This design was run with a modified .lib file in place of the original IHP SG13G2 PDK's. Gate delays, capacitances and power were changed (see the excerpt below), so these are not the results of the original IHP SG13G2. The PDK's .lef, .gds and wire RC files are unchanged.

**config.mk**
```make
export PLATFORM = ihp-sg13g2
export DESIGN_NAME = countdown_timer
export DESIGN_NICKNAME = d
export VERILOG_FILES = /design/src/rtl/countdown_timer.sv
export SDC_FILE = /design/constraint.sdc
export NUM_CORES = 1
export LEC_CHECK = 0
export BUFFER_PORTS_ARGS = -buffer_cell sg13g2_buf_2
export CORE_MARGIN = 25
export CORE_UTILIZATION = 28
export CTS_BUF_LIST = sg13g2_buf_4 sg13g2_buf_8
export DETAILED_ROUTE_END_ITERATION = 8
export LIB_FILES = /design/modified/sg13g2_stdcell_typ_1p20V_25C.lib
export PLACE_DENSITY = 0.55
export SKIP_LAST_GASP = 1
export SYNTH_ARGS = -nofsm -noshare
export SYNTH_HDL_FRONTEND = slang
export SYNTH_SLANG_ARGS = --single-unit
```
**constraint.sdc**
```tcl
create_clock -name clk_50mhz -period 4.65 [get_ports clk_50mhz]
set_input_delay 1.395 -clock clk_50mhz [delete_from_list [all_inputs] [get_ports clk_50mhz]]
set_output_delay 1.395 -clock clk_50mhz [all_outputs]
set_load 0.01 [all_outputs]
```
**src/rtl/countdown_timer.sv**
```systemverilog
// Two-digit BCD countdown timer with sticky expiry flag and direct seven-segment drive.
// Define COUNTDOWN_AUTO_RELOAD_EN to reload the preset on expiry and pulse done instead.
module countdown_timer #(
    parameter int unsigned TICK_DIV   = 50000000,
    parameter int unsigned PRESCALE_W = 26
) (
    input  logic       clk_50mhz,
    input  logic       reset_n,
    input  logic       load,
    input  logic       start,
    input  logic       stop,
    input  logic [7:0] load_value,
    output logic [6:0] seg_tens,
    output logic [6:0] seg_ones,
    output logic       running,
    output logic       done
);

    typedef enum logic [1:0] {
        StIdle    = 2'b00,
        StRunning = 2'b01,
        StExpired = 2'b10
    } state_e;

    localparam logic [PRESCALE_W-1:0] TickMax = PRESCALE_W'(TICK_DIV - 1);

    state_e                state_q, state_d;
    logic [3:0]            tens_q, tens_d;
    logic [3:0]            ones_q, ones_d;
    logic [7:0]            preset_q, preset_d;
    logic [PRESCALE_W-1:0] prescaler_q, prescaler_d;
    logic                  tick;
    logic                  expire;
`ifdef COUNTDOWN_AUTO_RELOAD_EN
    logic                  done_q, done_d;
`endif

    function automatic logic [3:0] clamp_bcd(input logic [3:0] n);
        return (n > 4'd9) ? 4'd9 : n;
    endfunction

    function automatic logic [6:0] seg_decode(input logic [3:0] d);
        case (d)
            4'd0:    return 7'b1000000;
            4'd1:    return 7'b1111001;
            4'd2:    return 7'b0100100;
            4'd3:    return 7'b0110000;
            4'd4:    return 7'b0011001;
            4'd5:    return 7'b0010010;
            4'd6:    return 7'b0000010;
            4'd7:    return 7'b1111000;
            4'd8:    return 7'b0000000;
            4'd9:    return 7'b0010000;
            default: return 7'b1111111;
        endcase
    endfunction

    always_comb begin
        state_d     = state_q;
        tens_d      = tens_q;
        ones_d      = ones_q;
        preset_d    = preset_q;
        prescaler_d = prescaler_q;
        tick        = 1'b0;
        expire      = 1'b0;
`ifdef COUNTDOWN_AUTO_RELOAD_EN
        done_d      = 1'b0;
`endif

        // The prescaler also advances on a stop cycle, so the tick on that edge still lands.
        if (state_q == StRunning) begin
            if (prescaler_q == TickMax) begin
                prescaler_d = '0;
                tick        = 1'b1;
            end else begin
                prescaler_d = prescaler_q + 1'b1;
            end
        end

        if (tick) begin
            expire = ({tens_q, ones_q} == 8'h01);
            if (ones_q != 4'd0) begin
                ones_d = ones_q - 4'd1;
            end else begin
                ones_d = 4'd9;
                tens_d = tens_q - 4'd1;
            end
        end

        case (state_q)
            StIdle: begin
                if (start && !stop && ({tens_q, ones_q} != 8'h00)) begin
                    state_d = StRunning;
                end
            end
            StRunning: begin
                if (expire) begin
`ifdef COUNTDOWN_AUTO_RELOAD_EN
                    tens_d = preset_q[7:4];
                    ones_d = preset_q[3:0];
                    done_d = 1'b1;
                    if (stop) begin
                        state_d = StIdle;
                    end
`else
                    state_d = StExpired;
`endif
                end else if (stop) begin
                    state_d = StIdle;
                end
            end
            StExpired: state_d = StExpired;
            default:   state_d = StIdle;
        endcase

        if (load) begin
            tens_d      = clamp_bcd(load_value[7:4]);
            ones_d      = clamp_bcd(load_value[3:0]);
            preset_d    = {clamp_bcd(load_value[7:4]), clamp_bcd(load_value[3:0])};
            prescaler_d = '0;
            state_d     = StIdle;
`ifdef COUNTDOWN_AUTO_RELOAD_EN
            done_d      = 1'b0;
`endif
        end
    end

    always_ff @(posedge clk_50mhz or negedge reset_n) begin
        if (!reset_n) begin
            state_q     <= StIdle;
            tens_q      <= 4'd0;
            ones_q      <= 4'd0;
            preset_q    <= 8'h00;
            prescaler_q <= '0;
`ifdef COUNTDOWN_AUTO_RELOAD_EN
            done_q      <= 1'b0;
`endif
        end else begin
            state_q     <= state_d;
            tens_q      <= tens_d;
            ones_q      <= ones_d;
            preset_q    <= preset_d;
            prescaler_q <= prescaler_d;
`ifdef COUNTDOWN_AUTO_RELOAD_EN
            done_q      <= done_d;
`endif
        end
    end

    assign running  = (state_q == StRunning);
`ifdef COUNTDOWN_AUTO_RELOAD_EN
    assign done     = done_q;
`else
    assign done     = (state_q == StExpired);
`endif
    assign seg_tens = seg_decode(tens_q);
    assign seg_ones = seg_decode(ones_q);

endmodule
```
**ihp-sg13g2_excerpts/config.mk**
```make
# Excerpt of ihp-sg13g2/config.mk
# The design's config.mk overrides what is set with ?=.
export DONT_USE_CELLS += \
sg13g2_lgcp_1 \
sg13g2_sighold \
sg13g2_slgcp_1 \
sg13g2_dfrbp_2
export CORE_MARGIN ?= 17.5
export PLACE_DENSITY ?= 0.65
export MIN_ROUTING_LAYER    ?= Metal2
export MAX_ROUTING_LAYER    ?= Metal5
```
**ihp-sg13g2_excerpts/tech.lef**
```lef
# Excerpt of ihp-sg13g2/lef/sg13g2_tech.lef
LAYER Metal1
  TYPE ROUTING ;
  DIRECTION HORIZONTAL ;
  PITCH 0.42 ;
  WIDTH 0.16 ;
END Metal1
LAYER Metal2
  TYPE ROUTING ;
  DIRECTION VERTICAL ;
  PITCH 0.48 ;
  WIDTH 0.20 ;
END Metal2
LAYER Metal3
  TYPE ROUTING ;
  DIRECTION HORIZONTAL ;
  PITCH 0.42 ;
  WIDTH 0.20 ;
END Metal3
LAYER Metal4
  TYPE ROUTING ;
  DIRECTION VERTICAL ;
  PITCH 0.48 ;
  WIDTH 0.20 ;
END Metal4
LAYER Metal5
  TYPE ROUTING ;
  DIRECTION HORIZONTAL ;
  PITCH 0.42 ;
  WIDTH 0.20 ;
END Metal5
# Excerpt of ihp-sg13g2/lef/sg13g2_stdcell.lef
SITE CoreSite
  CLASS CORE ;
  SIZE 0.48 BY 3.78 ;
END CoreSite
```
**ihp-sg13g2_excerpts/setRC.tcl**
```tcl
# Excerpt of ihp-sg13g2/setRC.tcl
# Resistance in kohm and capacitance in pF, per um of wire. Final timing uses extracted values instead.
set_layer_rc -layer Metal2 -resistance 2.53519E-03 -capacitance 1.69121E-04
set_layer_rc -layer Metal3 -resistance 1.54329E-03 -capacitance 1.82832E-04
set_layer_rc -layer Metal4 -resistance 6.31424E-04 -capacitance 1.66454E-04
set_layer_rc -layer Metal5 -resistance 6.84051E-04 -capacitance 8.57431E-05
set_wire_rc -signal -resistance 2.07259E-03 -capacitance 1.73072E-04
set_wire_rc -clock -resistance 2.48603E-03 -capacitance 1.44812E-04
```
**ihp-sg13g2_excerpts/modified/cells.lib**
```liberty
/* Modified .lib (not the original IHP SG13G2 values) */
/* Excerpt of the modified library that the flow read. It holds, for a selection of cell families,
   the type with the most instances after synthesis of the first run. It also covers part of the
   worst setup path after layout of the first run. Delay tables are given for some arcs of that
   path, cut to the rows and columns near its slews and loads. Of an arc's conditions, only those
   that set its delay on the path are kept. The other tables are samples, cut to their first index
   points. Everything else is left out. */
/* /design/modified/sg13g2_stdcell_typ_1p20V_25C.lib (modified) */
library (sg13g2_stdcell_typ_1p20V_25C) {
  delay_model : table_lookup;
  capacitive_load_unit (1,pf);
  leakage_power_unit : "1pW";
  time_unit : "1ns";
  voltage_unit : "1V";
  nom_voltage : 1.2;
  power_lut_template (POWER_7x7ds1) {
    variable_1 : input_transition_time;
    variable_2 : total_output_net_capacitance;
  }
  lu_table_template (TIMING_DELAY_7x7ds1) {
    variable_1 : input_net_transition;
    variable_2 : total_output_net_capacitance;
  }
  power_lut_template (passive_POWER_7x1ds1) {
    variable_1 : input_transition_time;
  }
  cell (sg13g2_a21oi_1) {
    area : 9.072;
    cell_leakage_power : 199.19;
    pin (Y) {
      direction : "output";
      function : "!((A1*A2)+B1)";
      max_capacitance : 0.3;
    }
    pin (A1) {
      direction : "input";
      capacitance : 0.00286322;
      rise_capacitance : 0.00283662;
      fall_capacitance : 0.00288982;
    }
    pin (A2) {
      direction : "input";
      capacitance : 0.00289702;
      rise_capacitance : 0.00294103;
      fall_capacitance : 0.002853;
    }
    pin (B1) {
      direction : "input";
      capacitance : 0.00273438;
      rise_capacitance : 0.00280136;
      fall_capacitance : 0.0026674;
    }
  }
  cell (sg13g2_a22oi_1) {
    area : 10.8486;
    pin (Y) {
      direction : "output";
      function : "!((A1*A2)+(B1*B2))";
      max_capacitance : 0.3;
      timing () {
        related_pin : "B1";
        timing_sense : negative_unate;
        timing_type : combinational;
        when : "(A1 * !A2)";
        cell_fall (TIMING_DELAY_7x7ds1) {
          index_1 ("0.0186, 0.0966");
          index_2 ("0.001, 0.0234");
          values ( \
            "0.0530408, 0.178906", \
            "0.0878498, 0.229196" \
          );
        }
      }
    }
    pin (A1) {
      direction : "input";
      capacitance : 0.00294843;
      rise_capacitance : 0.00292654;
      fall_capacitance : 0.00297032;
    }
    pin (A2) {
      direction : "input";
      capacitance : 0.00294091;
      rise_capacitance : 0.00298971;
      fall_capacitance : 0.00289211;
    }
    pin (B1) {
      direction : "input";
      capacitance : 0.00288598;
      rise_capacitance : 0.0030163;
      fall_capacitance : 0.00275567;
    }
    pin (B2) {
      direction : "input";
      capacitance : 0.00286462;
      rise_capacitance : 0.00292485;
      fall_capacitance : 0.0028044;
    }
  }
  cell (sg13g2_and2_1) {
    area : 9.072;
    cell_leakage_power : 159.628;
    pin (X) {
      direction : "output";
      function : "(A*B)";
      max_capacitance : 0.3;
      timing () {
        related_pin : "A";
        timing_sense : positive_unate;
        timing_type : combinational;
        cell_rise (TIMING_DELAY_7x7ds1) {
          index_1 ("0.0186, 0.0966");
          index_2 ("0.001, 0.0234, 0.039");
          values ( \
            "0.114032, 0.232341, 0.30751", \
            "0.169398, 0.289381, 0.36442" \
          );
        }
      }
    }
    pin (A) {
      direction : "input";
      capacitance : 0.0031782;
      rise_capacitance : 0.00318046;
      fall_capacitance : 0.00317593;
    }
    pin (B) {
      direction : "input";
      capacitance : 0.00317015;
      rise_capacitance : 0.00323687;
      fall_capacitance : 0.00310343;
    }
  }
  cell (sg13g2_buf_1) {
    area : 7.2576;
    cell_leakage_power : 172.095;
    pin (X) {
      direction : "output";
      function : "A";
      max_capacitance : 0.3;
    }
    pin (A) {
      direction : "input";
      capacitance : 0.00235393;
      rise_capacitance : 0.00238444;
      fall_capacitance : 0.00232341;
    }
  }
  cell (sg13g2_buf_2) {
    area : 9.072;
    pin (X) {
      direction : "output";
      function : "A";
      max_capacitance : 0.6;
      timing () {
        related_pin : "A";
        timing_sense : positive_unate;
        timing_type : combinational;
        cell_rise (TIMING_DELAY_7x7ds1) {
          index_1 ("0.0186, 0.0966, 0.174, 0.3294");
          index_2 ("0.001, 0.0468, 0.078");
          values ( \
            "0.0863452, 0.194351, 0.261749", \
            "0.144003, 0.253673, 0.320998", \
            "0.181309, 0.293261, 0.360688", \
            "0.2353, 0.353764, 0.420094" \
          );
        }
      }
    }
    pin (A) {
      direction : "input";
      capacitance : 0.00272403;
      rise_capacitance : 0.00276952;
      fall_capacitance : 0.00267854;
    }
  }
  cell (sg13g2_dfrbpq_1) {
    area : 48.9888;
    cell_leakage_power : 872.982;
    pin (Q) {
      direction : "output";
      function : "IQ";
      max_capacitance : 0.3;
      timing () {
        related_pin : "CLK";
        timing_sense : non_unate;
        timing_type : rising_edge;
        cell_rise (TIMING_DELAY_7x7ds1) {
          index_1 ("0.0186, 0.0966");
          index_2 ("0.001, 0.0234");
          values ( \
            "0.276672, 0.392154", \
            "0.343173, 0.459673" \
          );
        }
      }
    }
    pin (CLK) {
      direction : "input";
      capacitance : 0.00324053;
      rise_capacitance : 0.00347414;
      fall_capacitance : 0.00296797;
      internal_power () {
        rise_power (passive_POWER_7x1ds1) {
          index_1 ("0.0186, 0.0966, 0.174");
          values ( \
            "0.0113782, 0.0109803, 0.0110075" \
          );
        }
      }
    }
    pin (D) {
      direction : "input";
      capacitance : 0.00166096;
      rise_capacitance : 0.00164915;
      fall_capacitance : 0.00167277;
    }
    pin (RESET_B) {
      direction : "input";
      capacitance : 0.00595139;
      rise_capacitance : 0.00596301;
      fall_capacitance : 0.0059417;
    }
    ff (IQ,IQN) {
      clear : "RESET_B'";
      clocked_on : "CLK";
      next_state : "D";
    }
  }
  cell (sg13g2_inv_1) {
    area : 5.4432;
    cell_leakage_power : 97.0249;
    pin (Y) {
      direction : "output";
      function : "!(A)";
      max_capacitance : 0.3;
      timing () {
        related_pin : "A";
        timing_sense : negative_unate;
        timing_type : combinational;
        cell_rise (TIMING_DELAY_7x7ds1) {
          index_1 ("0.0186, 0.0966");
          index_2 ("0.001, 0.0234");
          values ( \
            "0.0368108, 0.151965", \
            "0.0713018, 0.228008" \
          );
        }
      }
    }
    pin (A) {
      direction : "input";
      capacitance : 0.00309685;
      rise_capacitance : 0.00315274;
      fall_capacitance : 0.00304097;
    }
  }
  cell (sg13g2_mux2_1) {
    area : 18.144;
    cell_leakage_power : 487.751;
    pin (X) {
      direction : "output";
      function : "(!S*A0)+(S*A1)";
      max_capacitance : 0.3;
      timing () {
        related_pin : "A0";
        timing_sense : positive_unate;
        timing_type : combinational;
        cell_rise (TIMING_DELAY_7x7ds1) {
          index_1 ("0.0186, 0.0966, 0.174");
          index_2 ("0.001, 0.0234, 0.039");
          values ( \
            "0.107312, 0.203237, 0.263532", \
            "0.155551, 0.251927, 0.312353", \
            "0.188377, 0.285966, 0.346587" \
          );
        }
      }
    }
    pin (A0) {
      direction : "input";
      capacitance : 0.00392058;
      rise_capacitance : 0.00398044;
      fall_capacitance : 0.00386069;
    }
    pin (A1) {
      direction : "input";
      capacitance : 0.0040673;
      rise_capacitance : 0.00412693;
      fall_capacitance : 0.00400767;
    }
    pin (S) {
      direction : "input";
      capacitance : 0.00712094;
      rise_capacitance : 0.00718619;
      fall_capacitance : 0.00705568;
    }
  }
  cell (sg13g2_nand2_1) {
    area : 7.2576;
    cell_leakage_power : 75.5584;
    pin (Y) {
      direction : "output";
      function : "!(A*B)";
      max_capacitance : 0.3;
    }
    pin (A) {
      direction : "input";
      capacitance : 0.0034054;
      rise_capacitance : 0.00345462;
      fall_capacitance : 0.00335618;
    }
    pin (B) {
      direction : "input";
      capacitance : 0.00351418;
      rise_capacitance : 0.00365332;
      fall_capacitance : 0.00337504;
    }
  }
  cell (sg13g2_nand2b_1) {
    area : 9.072;
    pin (Y) {
      direction : "output";
      function : "!(!A_N*B)";
      max_capacitance : 0.3;
      timing () {
        related_pin : "A_N";
        timing_sense : positive_unate;
        timing_type : combinational;
        cell_rise (TIMING_DELAY_7x7ds1) {
          index_1 ("0.0966, 0.174");
          index_2 ("0.001, 0.0234, 0.039");
          values ( \
            "0.133288, 0.236317, 0.304501", \
            "0.166101, 0.270072, 0.338149" \
          );
        }
      }
    }
    pin (A_N) {
      direction : "input";
      capacitance : 0.00264577;
      rise_capacitance : 0.00268108;
      fall_capacitance : 0.00261047;
    }
    pin (B) {
      direction : "input";
      capacitance : 0.00356994;
      rise_capacitance : 0.00370958;
      fall_capacitance : 0.00343031;
    }
  }
  cell (sg13g2_nor2_1) {
    area : 7.2576;
    cell_leakage_power : 156.725;
    pin (Y) {
      direction : "output";
      function : "!(A+B)";
      max_capacitance : 0.3;
      timing () {
        related_pin : "A";
        timing_sense : negative_unate;
        timing_type : combinational;
        cell_rise (TIMING_DELAY_7x7ds1) {
          index_1 ("0.0186, 0.0966");
          index_2 ("0.001, 0.0234, 0.039");
          values ( \
            "0.0587271, 0.242084, 0.367774", \
            "0.0918548, 0.285656, 0.411769" \
          );
        }
      }
      internal_power () {
        related_pin : "B";
        rise_power (POWER_7x7ds1) {
          index_1 ("0.0186, 0.0966");
          index_2 ("0.001, 0.0234");
          values ( \
            "0.00221144, 0.00262507", \
            "0.00212886, 0.0023743" \
          );
        }
      }
    }
    pin (A) {
      direction : "input";
      capacitance : 0.00367922;
      rise_capacitance : 0.00364474;
      fall_capacitance : 0.00371371;
    }
    pin (B) {
      direction : "input";
      capacitance : 0.00353206;
      rise_capacitance : 0.00362125;
      fall_capacitance : 0.00344286;
    }
  }
  cell (sg13g2_o21ai_1) {
    area : 9.072;
    cell_leakage_power : 250.747;
    pin (Y) {
      direction : "output";
      function : "!((A1+A2)*B1)";
      max_capacitance : 0.3;
      timing () {
        related_pin : "B1";
        timing_sense : negative_unate;
        timing_type : combinational;
        when : "(!A1 * A2)";
        cell_rise (TIMING_DELAY_7x7ds1) {
          index_1 ("0.0186, 0.0966, 0.174");
          index_2 ("0.001, 0.0234, 0.039");
          values ( \
            "0.0361716, 0.143331, 0.215488", \
            "0.068989, 0.203213, 0.27694", \
            "0.086267, 0.253161, 0.332926" \
          );
        }
      }
      internal_power () {
        related_pin : "B1";
        rise_power (POWER_7x7ds1) {
          index_1 ("0.0186, 0.0966, 0.174");
          index_2 ("0.001, 0.0234, 0.039");
          values ( \
            "0.00134639, 0.00175468, 0.00174862", \
            "0.00122446, 0.00156704, 0.00159802", \
            "0.00134234, 0.00145203, 0.00156044" \
          );
        }
      }
    }
    pin (A1) {
      direction : "input";
      capacitance : 0.00333783;
      rise_capacitance : 0.00342954;
      fall_capacitance : 0.00324613;
    }
    pin (A2) {
      direction : "input";
      capacitance : 0.00330719;
      rise_capacitance : 0.00349226;
      fall_capacitance : 0.00312212;
    }
    pin (B1) {
      direction : "input";
      capacitance : 0.00317753;
      rise_capacitance : 0.00326662;
      fall_capacitance : 0.00308844;
    }
  }
  cell (sg13g2_or4_1) {
    area : 14.5152;
    cell_leakage_power : 253.182;
    pin (X) {
      direction : "output";
      function : "(A+B+C+D)";
      max_capacitance : 0.3;
      timing () {
        related_pin : "A";
        timing_sense : positive_unate;
        timing_type : combinational;
        cell_rise (TIMING_DELAY_7x7ds1) {
          index_1 ("0.0186, 0.0966, 0.174");
          index_2 ("0.001, 0.0234, 0.039");
          values ( \
            "0.116186, 0.235969, 0.311967", \
            "0.190284, 0.309803, 0.385827", \
            "0.241486, 0.36313, 0.438877" \
          );
        }
      }
    }
    pin (A) {
      direction : "input";
      capacitance : 0.00323481;
      rise_capacitance : 0.00325127;
      fall_capacitance : 0.00321835;
    }
    pin (B) {
      direction : "input";
      capacitance : 0.00312144;
      rise_capacitance : 0.00316531;
      fall_capacitance : 0.00307757;
    }
    pin (C) {
      direction : "input";
      capacitance : 0.00308049;
      rise_capacitance : 0.00314421;
      fall_capacitance : 0.00301677;
    }
    pin (D) {
      direction : "input";
      capacitance : 0.00297786;
      rise_capacitance : 0.00310821;
      fall_capacitance : 0.00284751;
    }
  }
  cell (sg13g2_xor2_1) {
    area : 14.5152;
    cell_leakage_power : 360.393;
    pin (X) {
      direction : "output";
      function : "(A^B)";
      max_capacitance : 0.3;
      timing () {
        related_pin : "A";
        timing_sense : non_unate;
        timing_type : combinational;
        cell_rise (TIMING_DELAY_7x7ds1) {
          index_1 ("0.0186, 0.0966");
          index_2 ("0.001, 0.0234, 0.039");
          values ( \
            "0.0704714, 0.2288, 0.33724", \
            "0.104808, 0.26852, 0.377312" \
          );
        }
      }
    }
    pin (A) {
      direction : "input";
      capacitance : 0.00758376;
      rise_capacitance : 0.00767402;
      fall_capacitance : 0.00749348;
    }
    pin (B) {
      direction : "input";
      capacitance : 0.00677901;
      rise_capacitance : 0.00688614;
      fall_capacitance : 0.00667187;
    }
  }
}
```
Results with the modified .lib:
# Yosys cells after proc, flatten, opt, wreduce, memory -nomap -nowiden

Memories as Yosys holds them, arrays and structs flattened.
Index checks and enable logic that the tools add are counted.
Widths: inputs -> output; s select.

$add $sub $neg: 3
Order comparisons: 2
Eq/ne operators: 7
Multiplexer cells: 19
Reductions and logical operators: 10

Operators with widths:

| operator              | number |
|---|---|
| $mux 26               | 3 |
| $mux 4                | 8 |
| $add 26x1->26 const B | 1 |
| $eq 26x26->1 const B  | 1 |
| $eq 8x1->1 const B    | 1 |
| $gt 4x4->1 const B    | 2 |
| $mux 2                | 4 |
| $reduce_bool 8->1     | 1 |
| $sub 4x1->4 const B   | 2 |
| $pmux 2 s3            | 1 |
| $ne 4x3->1 const B    | 1 |
| $reduce_and 2->1      | 2 |
| $reduce_bool 2->1     | 2 |
| $reduce_bool 4->1     | 1 |
| $mux 1                | 3 |
| $ne 3x3->1 const B    | 1 |
| $eq 2x1->1 const B    | 1 |
| $eq 2x2->1 const B    | 1 |
| $logic_and 1x1->1     | 2 |
| $logic_not 2->1       | 1 |
| $ne 2x2->1 const B    | 1 |
| $logic_not 1->1       | 1 |

Bits in registers: 36
ROM bits: 224
Output and inout bits: 16
Logic and storage cells: 47
Memories kept: 2

Memories:

| memory          | depth | bits a word | read ports | clocked after Yosys merged registers in | write ports | RTL line | source |
|---|---|---|---|---|---|---|---|
| (no name shown) | 16    | 7           | 1          | 0                                       | 0           | 43       | `case (d)` |
| (no name shown) | 16    | 7           | 1          | 0                                       | 0           | 43       |  |

# Depth between registers and ports, before layout

Gate-level depths: netlist of the first run.

Depth after elaboration: 7
Gate-level depth with buffers: 7
Depth with buffers taken out: 5

# Worst setup path after synthesis of the first run

No wires, ideal clock.

Kind: in2reg
Start: in load
End: reg prescaler_q[23]
Setup time: 0.229 ns
Arrival time: 2.842 ns
Data required time: 4.421 ns
Path slack: 1.578 ns
Stages on the path: 6
Path buffers: 1
Cells stage by stage: buf_1 -> inv_1 -> nand2_1 -> nand4_1 -> or4_1 -> a21oi_1

Word-level cells in the longest chain between the ends: 1

RTL lines:

| element                                      | RTL line | source |
|---|---|---|
| from (decl)                                  | 9        | `input logic load,` |
| $mux 26 or $reduce_bool 2->1 (tied branches) | --       |  |
| to (signal assigned)                         | 143      | `prescaler_q <= prescaler_d;` |
| to (decl)                                    | 31       | `logic [PRESCALE_W-1:0] prescaler_q, prescaler_d;` |

Parallel ways exist; a longest one is shown, timed or not.
A chain may end at the register's enable or synchronous reset.

# Worst setup path in the final report of the first run

Start: reg ones_q[3]
End: out seg_ones[3]

Word-level cells in the longest chain between the ends: 1

RTL lines:

| element                | RTL line | source |
|---|---|---|
| from (decl)            | 29       | `logic [3:0] ones_q, ones_d;` |
| from (signal assigned) | 141      | `ones_q <= ones_d;` |
| $mem_v2 16x7           | --       |  |
| to (decl)              | 14       | `output logic [6:0] seg_ones,` |

Every way passes these cells.

# Cells and area after synthesis of the first run, for the excerpt's cell types

Instances and area:

| cell                          | number | total area (µm²) |
|---|---|---|
| dfrbpq_1                      | 36     | 1,763.6 |
| nor2_1                        | 26     | 188.7 |
| o21ai_1                       | 25     | 226.8 |
| nand2_1                       | 24     | 174.2 |
| a21oi_1                       | 19     | 172.4 |
| inv_1                         | 16     | 87.1 |
| xor2_1                        | 13     | 188.7 |
| buf_1                         | 13     | 94.3 |
| a22oi_1                       | 6      | 65.1 |
| or4_1                         | 5      | 72.6 |
| mux2_1                        | 4      | 72.6 |
| and2_1                        | 4      | 36.3 |
| nand2b_1                      | 4      | 36.3 |
| buf_2                         | 2      | 18.1 |
| types not in the excerpt (18) | 81     | 948.9 |
| total                         | 278    | 4,145.7 |

# Worst setup path after layout of the first run, arc by arc

Extracted parasitics: loads include the wires, and delays are computed at the effective capacitance, not at the whole load.

Kind: reg2out
Launch clock arrival: 0.3869 ns

Arc by arc:

| cell     | arc      | transitions  | wire delay to the input (ns) | input slew (ns) | load capacitance (pF) | cell delay (ns) | arrival at the output (ns) |
|---|---|---|---|---|---|---|---|
| dfrbpq_1 | CLK to Q | rise to rise | 0.0000                       | 0.0675          | 0.0215                | 0.4242          | 0.8111 |
| buf_1    | A to X   | rise to rise | 0.0003                       | 0.1669          | 0.0289                | 0.2833          | 1.0947 |
| buf_1    | A to X   | rise to rise | 0.0004                       | 0.1912          | 0.0250                | 0.2752          | 1.3703 |
| nand2b_1 | A_N to Y | rise to rise | 0.0002                       | 0.1676          | 0.0042                | 0.1782          | 1.5487 |
| a22oi_1  | B1 to Y  | rise to fall | 0.0000                       | 0.0838          | 0.0040                | 0.1006          | 1.6494 |
| o21ai_1  | B1 to Y  | fall to rise | 0.0000                       | 0.1217          | 0.0053                | 0.1026          | 1.7521 |
| buf_2    | A to X   | rise to rise | 0.0000                       | 0.1412          | 0.0136                | 0.1961          | 1.9482 |

Arrival time: 1.9484 ns
Data required time: 3.2550 ns
Path slack: 1.3066 ns

Results with the modified .lib:
==> results of run 1 <==
==> per-layer routing <==
layer   routed length [µm]  share of wire (%)
Metal2                4110                 52
Metal3                3810                 48
Metal4                  36               0.45
Metal5                   5              0.063
==> placed cells by master (no fill, tap or decap), types with 3 or more instances in the layout <==
master / netlist / final
buf_4: 1 / 9
and4_1: 3 / 3
xor2_1: 13 / 13
a22oi_1: 6 / 6
nand2b_1: 4 / 4
buf_1: 13 / 22
or4_1: 5 / 5
or2_1: 4 / 4
nand2_1: 24 / 24
xnor2_1: 11 / 11
and3_1: 3 / 3
nand4_1: 16 / 16
nand3_1: 14 / 14
dfrbpq_1: 36 / 36
a21oi_1: 19 / 19
nor3_1: 3 / 3
nor4_1: 12 / 12
mux2_1: 4 / 4
nor2_1: 26 / 26
or3_1: 4 / 4
a21o_1: 3 / 3
o21ai_1: 25 / 25
and2_1: 4 / 4
buf_2: 2 / 28
inv_1: 16 / 20
==> Yosys cell counts (5+ instances only) <==
| cell | instances |
|---|---|
| a21oi_1 | 19 |
| or4_1 | 5 |
| buf_1 | 13 |
| xnor2_1 | 11 |
| nand2_1 | 24 |
| xor2_1 | 13 |
| o21ai_1 | 25 |
| nand3_1 | 14 |
| nor2_1 | 26 |
| nand4_1 | 16 |
| inv_1 | 16 |
| dfrbpq_1 | 36 |
| a22oi_1 | 6 |
| nor4_1 | 12 |
==> critical path: cells and delay by family (launching register included) <==
family | cells | cell delay, ns
buffers and inverters | 3 | 0.76
AOI/OAI and AO/OA | 2 | 0.20
and+or+nand+nor | 1 | 0.18
DFF | 1 | 0.42
==> worst paths after layout <==
kind                                         to  cells past startpoint
worst max-delay path                seg_ones[3]                      6
worst min register to register       state_q[0]                      1
max in group asynchronous        prescaler_q[1]                      3
worst max register to register  prescaler_q[25]                      6
worst min-delay path                 state_q[0]                      1
min in group asynchronous        prescaler_q[4]                      1
==> sequential cells by signal, indices dropped and copies added (netlist names) <==
signal / cells
ones_q: 4
prescaler_q: 26
state_q: 2
tens_q: 4
==> area by class of cell <==
cell class | count | area share (%)
multi-input combinational | 209 | 47.0
clock buffer | 9 | 2.86
sequential | 36 | 38.7
timing repair buffer | 50 | 9.07
inverter | 16 | 1.91
clock inverter | 4 | 0.477
==> where the power goes <==
group	switching [W]	internal, W
Sequential	0.00000686	0.000434
Combinational	0.0000462	0.0000199
Clock	0.0000798	0.0000441
==> metrics by stage <==
step	total power [W]	instance area, µm²
floorplan	0.000487	4150
global placement	0.000516	4410
detailed placement	0.000517	4410
CTS	0.000638	4560
global route	0.000659	4560
finish	0.000632	4560
==> kinds of logic after synthesis <==
group	count (synthesis)	share of synthesized area (%)
flip-flops	36	42.5
AND/OR/NAND/NOR	127	29.1
XOR/XNOR	24	8.40
multiplexers	4	1.75
buffers and inverters	33	5.73
AO/OA/AOI/OAI	54	12.5
==> results.sh, run 1 <==
export IMPL_design_die_area_mm2=0.0295
export IMPL_netlist_top_cells_area="dfrbpq_1, o21ai_1, nor2_1"
export IMPL_yosys_warnings=1
export IMPL_ys_seq_elements=36
export IMPL_path_max_fanout=7
export IMPL_coreArea_mm2=0.0142
export IMPL_ioPinCount=29
export IMPL_die_y_um=172
export IMPL_drtAntennaViolNets=0
export IMPL_gr_usage_metal4_pct=0
export IMPL_cp_arrival_ns=1.95
export IMPL_crit_top_cell="buf_1"
export IMPL_clock_skew_ns=0.00624
export IMPL_fmax_mhz=299
export IMPL_start_util_pct=29.2
export IMPL_start_kind="register"
export IMPL_instances_no_fill=324
export IMPL_rsz0062_at_grt="no"
export IMPL_status="complete, no violations"
export IMPL_cts_tree="built"
export IMPL_clock_path_buffers=2
export IMPL_final_nets=335
export IMPL_yosysTopAreaCellShare_pct=42.5
export IMPL_slowest_stage="dfrbpq_1"
export IMPL_min_period_over_period_pct=71.9
export IMPL_grt_ovfl_total=0
export IMPL_vdd_ir_drop_max_v=0.00106
export IMPL_fillers=970
export IMPL_grt_busiest_layer="Metal2"
export IMPL_h_tree_depth=3
export IMPL_final_core_util_pct=32.2
export IMPL_via_count=2064
export IMPL_port_buffers=28
export IMPL_yosys_area_top_type="dfrbpq_1"
export IMPL_hp_start="state_q[1]"
export IMPL_use_metal2_pct=9.25
export IMPL_post_cts_resized=0
export IMPL_postRouteWirelength_mm=7.96
export IMPL_seq_area_mm2=0.00176
export IMPL_tap_cells=0
export IMPL_route_detailed_drc=0
export IMPL_grt_usage_pct=3.85
export IMPL_cp_end_kind="output pin"
export IMPL_die_w_um=172
export IMPL_insertion_delay_ns=0.39
export IMPL_antenna_cells=0
export IMPL_power_density_mw_per_mm2=139
export IMPL_root_buffer="buf_4"
export IMPL_worst_hold_path_type="register to register"
export IMPL_routabilityCongestion=0.527
export IMPL_wl_per_cell_um=24.6
export IMPL_antenna_found_initial=0
export IMPL_setup_viol=0
export IMPL_fanout_violations=0
export IMPL_setup_ws_ns=1.31
export IMPL_pre_cts_ws_ns=1.50
export IMPL_grt_start_max_net_pins=9
export IMPL_dp_cells=311
export IMPL_holdWs_ns=0.547
export IMPL_drt_vias_per_instance=6.37
export IMPL_postCtsSetupBuffers=0
export IMPL_slowest_delay_ns=0.42
export IMPL_avgSynthCellArea_um2=14.9
export IMPL_synth_area_mm2=0.00415
export IMPL_drtPass1Iterations=4
export IMPL_final_layout_size_suffix_gt1_share_pct=12.7
export IMPL_hold_buffers=0
export IMPL_slew_violations=0
export IMPL_worst_slew_margin_rel_pct=71.3
export IMPL_rr_startpoint="prescaler_q[3]"
export IMPL_cp_cell_sequence="buf_1, buf_1, nand2b_1, a22oi_1, o21ai_1, buf_2"
export IMPL_numCtsBuffers=9
export IMPL_worstPathRequired_ns=3.25
export IMPL_fin_tns_setup_ns=0
export IMPL_r2r_setup_slack_ns=1.53
export IMPL_use_metal3_pct=6.43
export IMPL_synthToLayoutAreaGrowth_pct=10.0
export IMPL_drv_cap=0
export IMPL_path_clk_slew_ns=0.07
export IMPL_fp_row_count=31
export IMPL_seq_area_frac_synth_pct=42.5
export IMPL_crit_type="register to output pin"
export IMPL_ys_types=32
export IMPL_period_minus_slack_ns=3.34
export IMPL_syn_nets=291
export IMPL_multi_input_area_mm2=0.00214
export IMPL_grt_pass1_wl_mm=12.7
export IMPL_grt_pass1_vias=2092
export IMPL_first_iter_violations=86
export IMPL_synth_cells=278
export IMPL_hpwl_mm=6.13
export IMPL_p_leak_nw=884
export IMPL_ys_flop_type="dfrbpq_1"
export IMPL_hold_viol=0
export IMPL_startpoint="ones_q[3]"
export IMPL_tightest_slew_ns=0.720
export IMPL_numClockSinks=36
No activity file was read; power rests on OpenSTA's default activity.
==> run 2, diff against run 1 <==
==> constraint.sdc (replaced) <==
create_clock -name clk_50mhz -period 3.28 [get_ports clk_50mhz]
set_input_delay 0.984 -clock clk_50mhz [delete_from_list [all_inputs] [get_ports clk_50mhz]]
set_output_delay 0.984 -clock clk_50mhz [all_outputs]
set_load 0.01 [all_outputs]
Results with the modified .lib:
==> results.sh, run 2 (same netlist as run 1, synthesis figures left out) <==
export IMPL_final_core_util_pct=32.4
export IMPL_min_period_over_period_pct=88.8
export IMPL_grt_start_max_net_pins=9
export IMPL_via_count=2078
export IMPL_period_minus_slack_ns=2.91
export IMPL_drt_vias_per_instance=6.34
export IMPL_largest_reg_flops=26
export IMPL_slew_violations=0
export IMPL_drtAntennaViolNets=0
export IMPL_grt_usage_pct=3.91
export IMPL_post_cts_resized=0
export IMPL_port_buffers=28
export IMPL_insertion_delay_ns=0.39
export IMPL_final_nets=339
export IMPL_antenna_found_initial=0
export IMPL_die_y_um=172
export IMPL_p_leak_nw=881
export IMPL_postRouteWirelength_mm=8.09
export IMPL_grt_pass1_wl_mm=13.0
export IMPL_dp_cells=315
export IMPL_final_layout_size_suffix_gt1_share_pct=13.1
export IMPL_design_die_area_mm2=0.0295
export IMPL_instances_no_fill=328
export IMPL_rr_startpoint="prescaler_q[3]"
export IMPL_multi_input_area_mm2=0.00214
export IMPL_power_density_mw_per_mm2=195
export IMPL_tap_cells=0
export IMPL_seq_area_mm2=0.00176
export IMPL_hpwl_mm=6.24
export IMPL_root_buffer="buf_4"
export IMPL_drtPass1Iterations=4
export IMPL_fp_row_count=31
export IMPL_crit_type="register to output pin"
export IMPL_synthToLayoutAreaGrowth_pct=10.8
export IMPL_fanout_violations=0
export IMPL_path_max_fanout=7
export IMPL_tightest_slew_ns=0.545
export IMPL_status="complete, no violations"
export IMPL_hold_buffers=0
export IMPL_largest_register="prescaler_q"
export IMPL_numCtsBuffers=9
export IMPL_rsz0062_at_grt="no"
export IMPL_grt_ovfl_total=0
export IMPL_hold_viol=0
export IMPL_start_util_pct=29.2
export IMPL_worstPathRequired_ns=2.30
export IMPL_ioPinCount=29
export IMPL_route_detailed_drc=0
export IMPL_top_regs="prescaler_q: 26 flops, ones_q: 4 flops, tens_q: 4 flops"
export IMPL_combPwrFrac_pct=10.4
export IMPL_start_kind="register"
export IMPL_first_iter_violations=113
export IMPL_postCtsSetupBuffers=0
export IMPL_r2r_end="prescaler_q[25]"
export IMPL_coreArea_mm2=0.0142
export IMPL_grt_pass1_vias=2120
export IMPL_setup_ws_ns=0.366
export IMPL_drv_cap=0
export IMPL_setup_viol=0
export IMPL_p_int_w=0.000707
export IMPL_h_tree_depth=3
export IMPL_final_cell_mix="dfrbpq_1, buf_2, nor2_1"
export IMPL_path_clk_slew_ns=0.08
export IMPL_die_w_um=172
export IMPL_pre_cts_ws_ns=0.453
export IMPL_worst_hold_path_type="register to register"
export IMPL_clock_path_buffers=2
export IMPL_p_sw_w=0.000189
export IMPL_r2r_setup_slack_ns=0.37
export IMPL_fmax_mhz=343
export IMPL_hp_start="state_q[1]"
export IMPL_worst_r2r_path_depth=5
export IMPL_startpoint="ones_q[3]"
export IMPL_p_sw_share_pct=21.1
export IMPL_clock_skew_ns=0.0120
export IMPL_vdd_ir_drop_max_v=0.00300
export IMPL_final_common_cell="dfrbpq_1"
export IMPL_worst_slew_margin_rel_pct=78.3
export IMPL_p_seq_share_pct=69.8
export IMPL_wl_per_cell_um=24.7
export IMPL_fillers=976
export IMPL_fin_tns_setup_ns=0
export IMPL_cts_tree="built"
export IMPL_numClockSinks=36
export IMPL_clockPowerShare_pct=19.8
export IMPL_cp_end_kind="output pin"
export IMPL_routabilityCongestion=0.527
export IMPL_worstSetupEndpoint="seg_ones[3]"
export IMPL_antenna_cells=0
export IMPL_cp_arrival_ns=1.93
-- run 2: cell count changes in the layout (fill, tap and decap cells not counted) --
cell,change
buf_2,+2
buf_1,+2
-- run 2: worst min path at each step --
| stage | slack, ns | end | cells after the start |
|---|---|---|---|
| after floorplan | 0.47 | state_q[0] | 1 |
| after global placement | 0.49 | state_q[0] | 1 |
| after detailed placement | 0.49 | state_q[0] | 1 |
| after CTS | 0.52 | state_q[0] | 1 |
| after global routing | 0.55 | state_q[0] | 1 |
| final | 0.52 | state_q[0] | 1 |
-- run 2: area by class of cell --
type | count | share of cell area (%)
Timing Repair Buffer | 54 | 9.72
Multi-Input combinational cell | 209 | 46.7
Clock buffer | 9 | 2.84
Clock inverter | 4 | 0.474
Sequential cell | 36 | 38.4
Inverter | 16 | 1.90
-- run 2: critical path: stages (launching register included) --
cell and delay, ns:
dfrbpq_1 0.45, buf_1 0.26, buf_1 0.26, nand2b_1 0.19, a22oi_1 0.11, o21ai_1 0.10, buf_2 0.19
-- run 2: power by group through the flow --
stage / registers (W) / logic, W / clock network (W)
floorplan: 0.000631 / 0.0000597 / 0
global placement: 0.000638 / 0.0000945 / 0
detailed placement: 0.000638 / 0.0000951 / 0
CTS: 0.000626 / 0.0000958 / 0.000182
global route: 0.000626 / 0.000108 / 0.000201
finish: 0.000626 / 0.0000932 / 0.000177
-- run 2: stage by stage --
| step | area [µm²] | total power, W | hold slack, ns |
|---|---|---|---|
| 6_report | 4590 | 0.000896 | 0.515 |
| 5_1_grt | 4590 | 0.000934 | 0.552 |
| 4_1_cts | 4590 | 0.000903 | 0.517 |
| 3_5_place_dp | 4440 | 0.000733 | 0.493 |
| 3_3_place_gp | 4440 | 0.000732 | 0.490 |
| 2_1_floorplan | 4150 | 0.000691 | 0.466 |
-- run 2: layer usage --
metal	routed length [µm]	vias up	GRT usage [%]
Metal5	3	-	0
Metal4	142	2	0
Metal3	3790	32	6.31
Metal2	4160	943	9.67
Metal1	-	1101	-
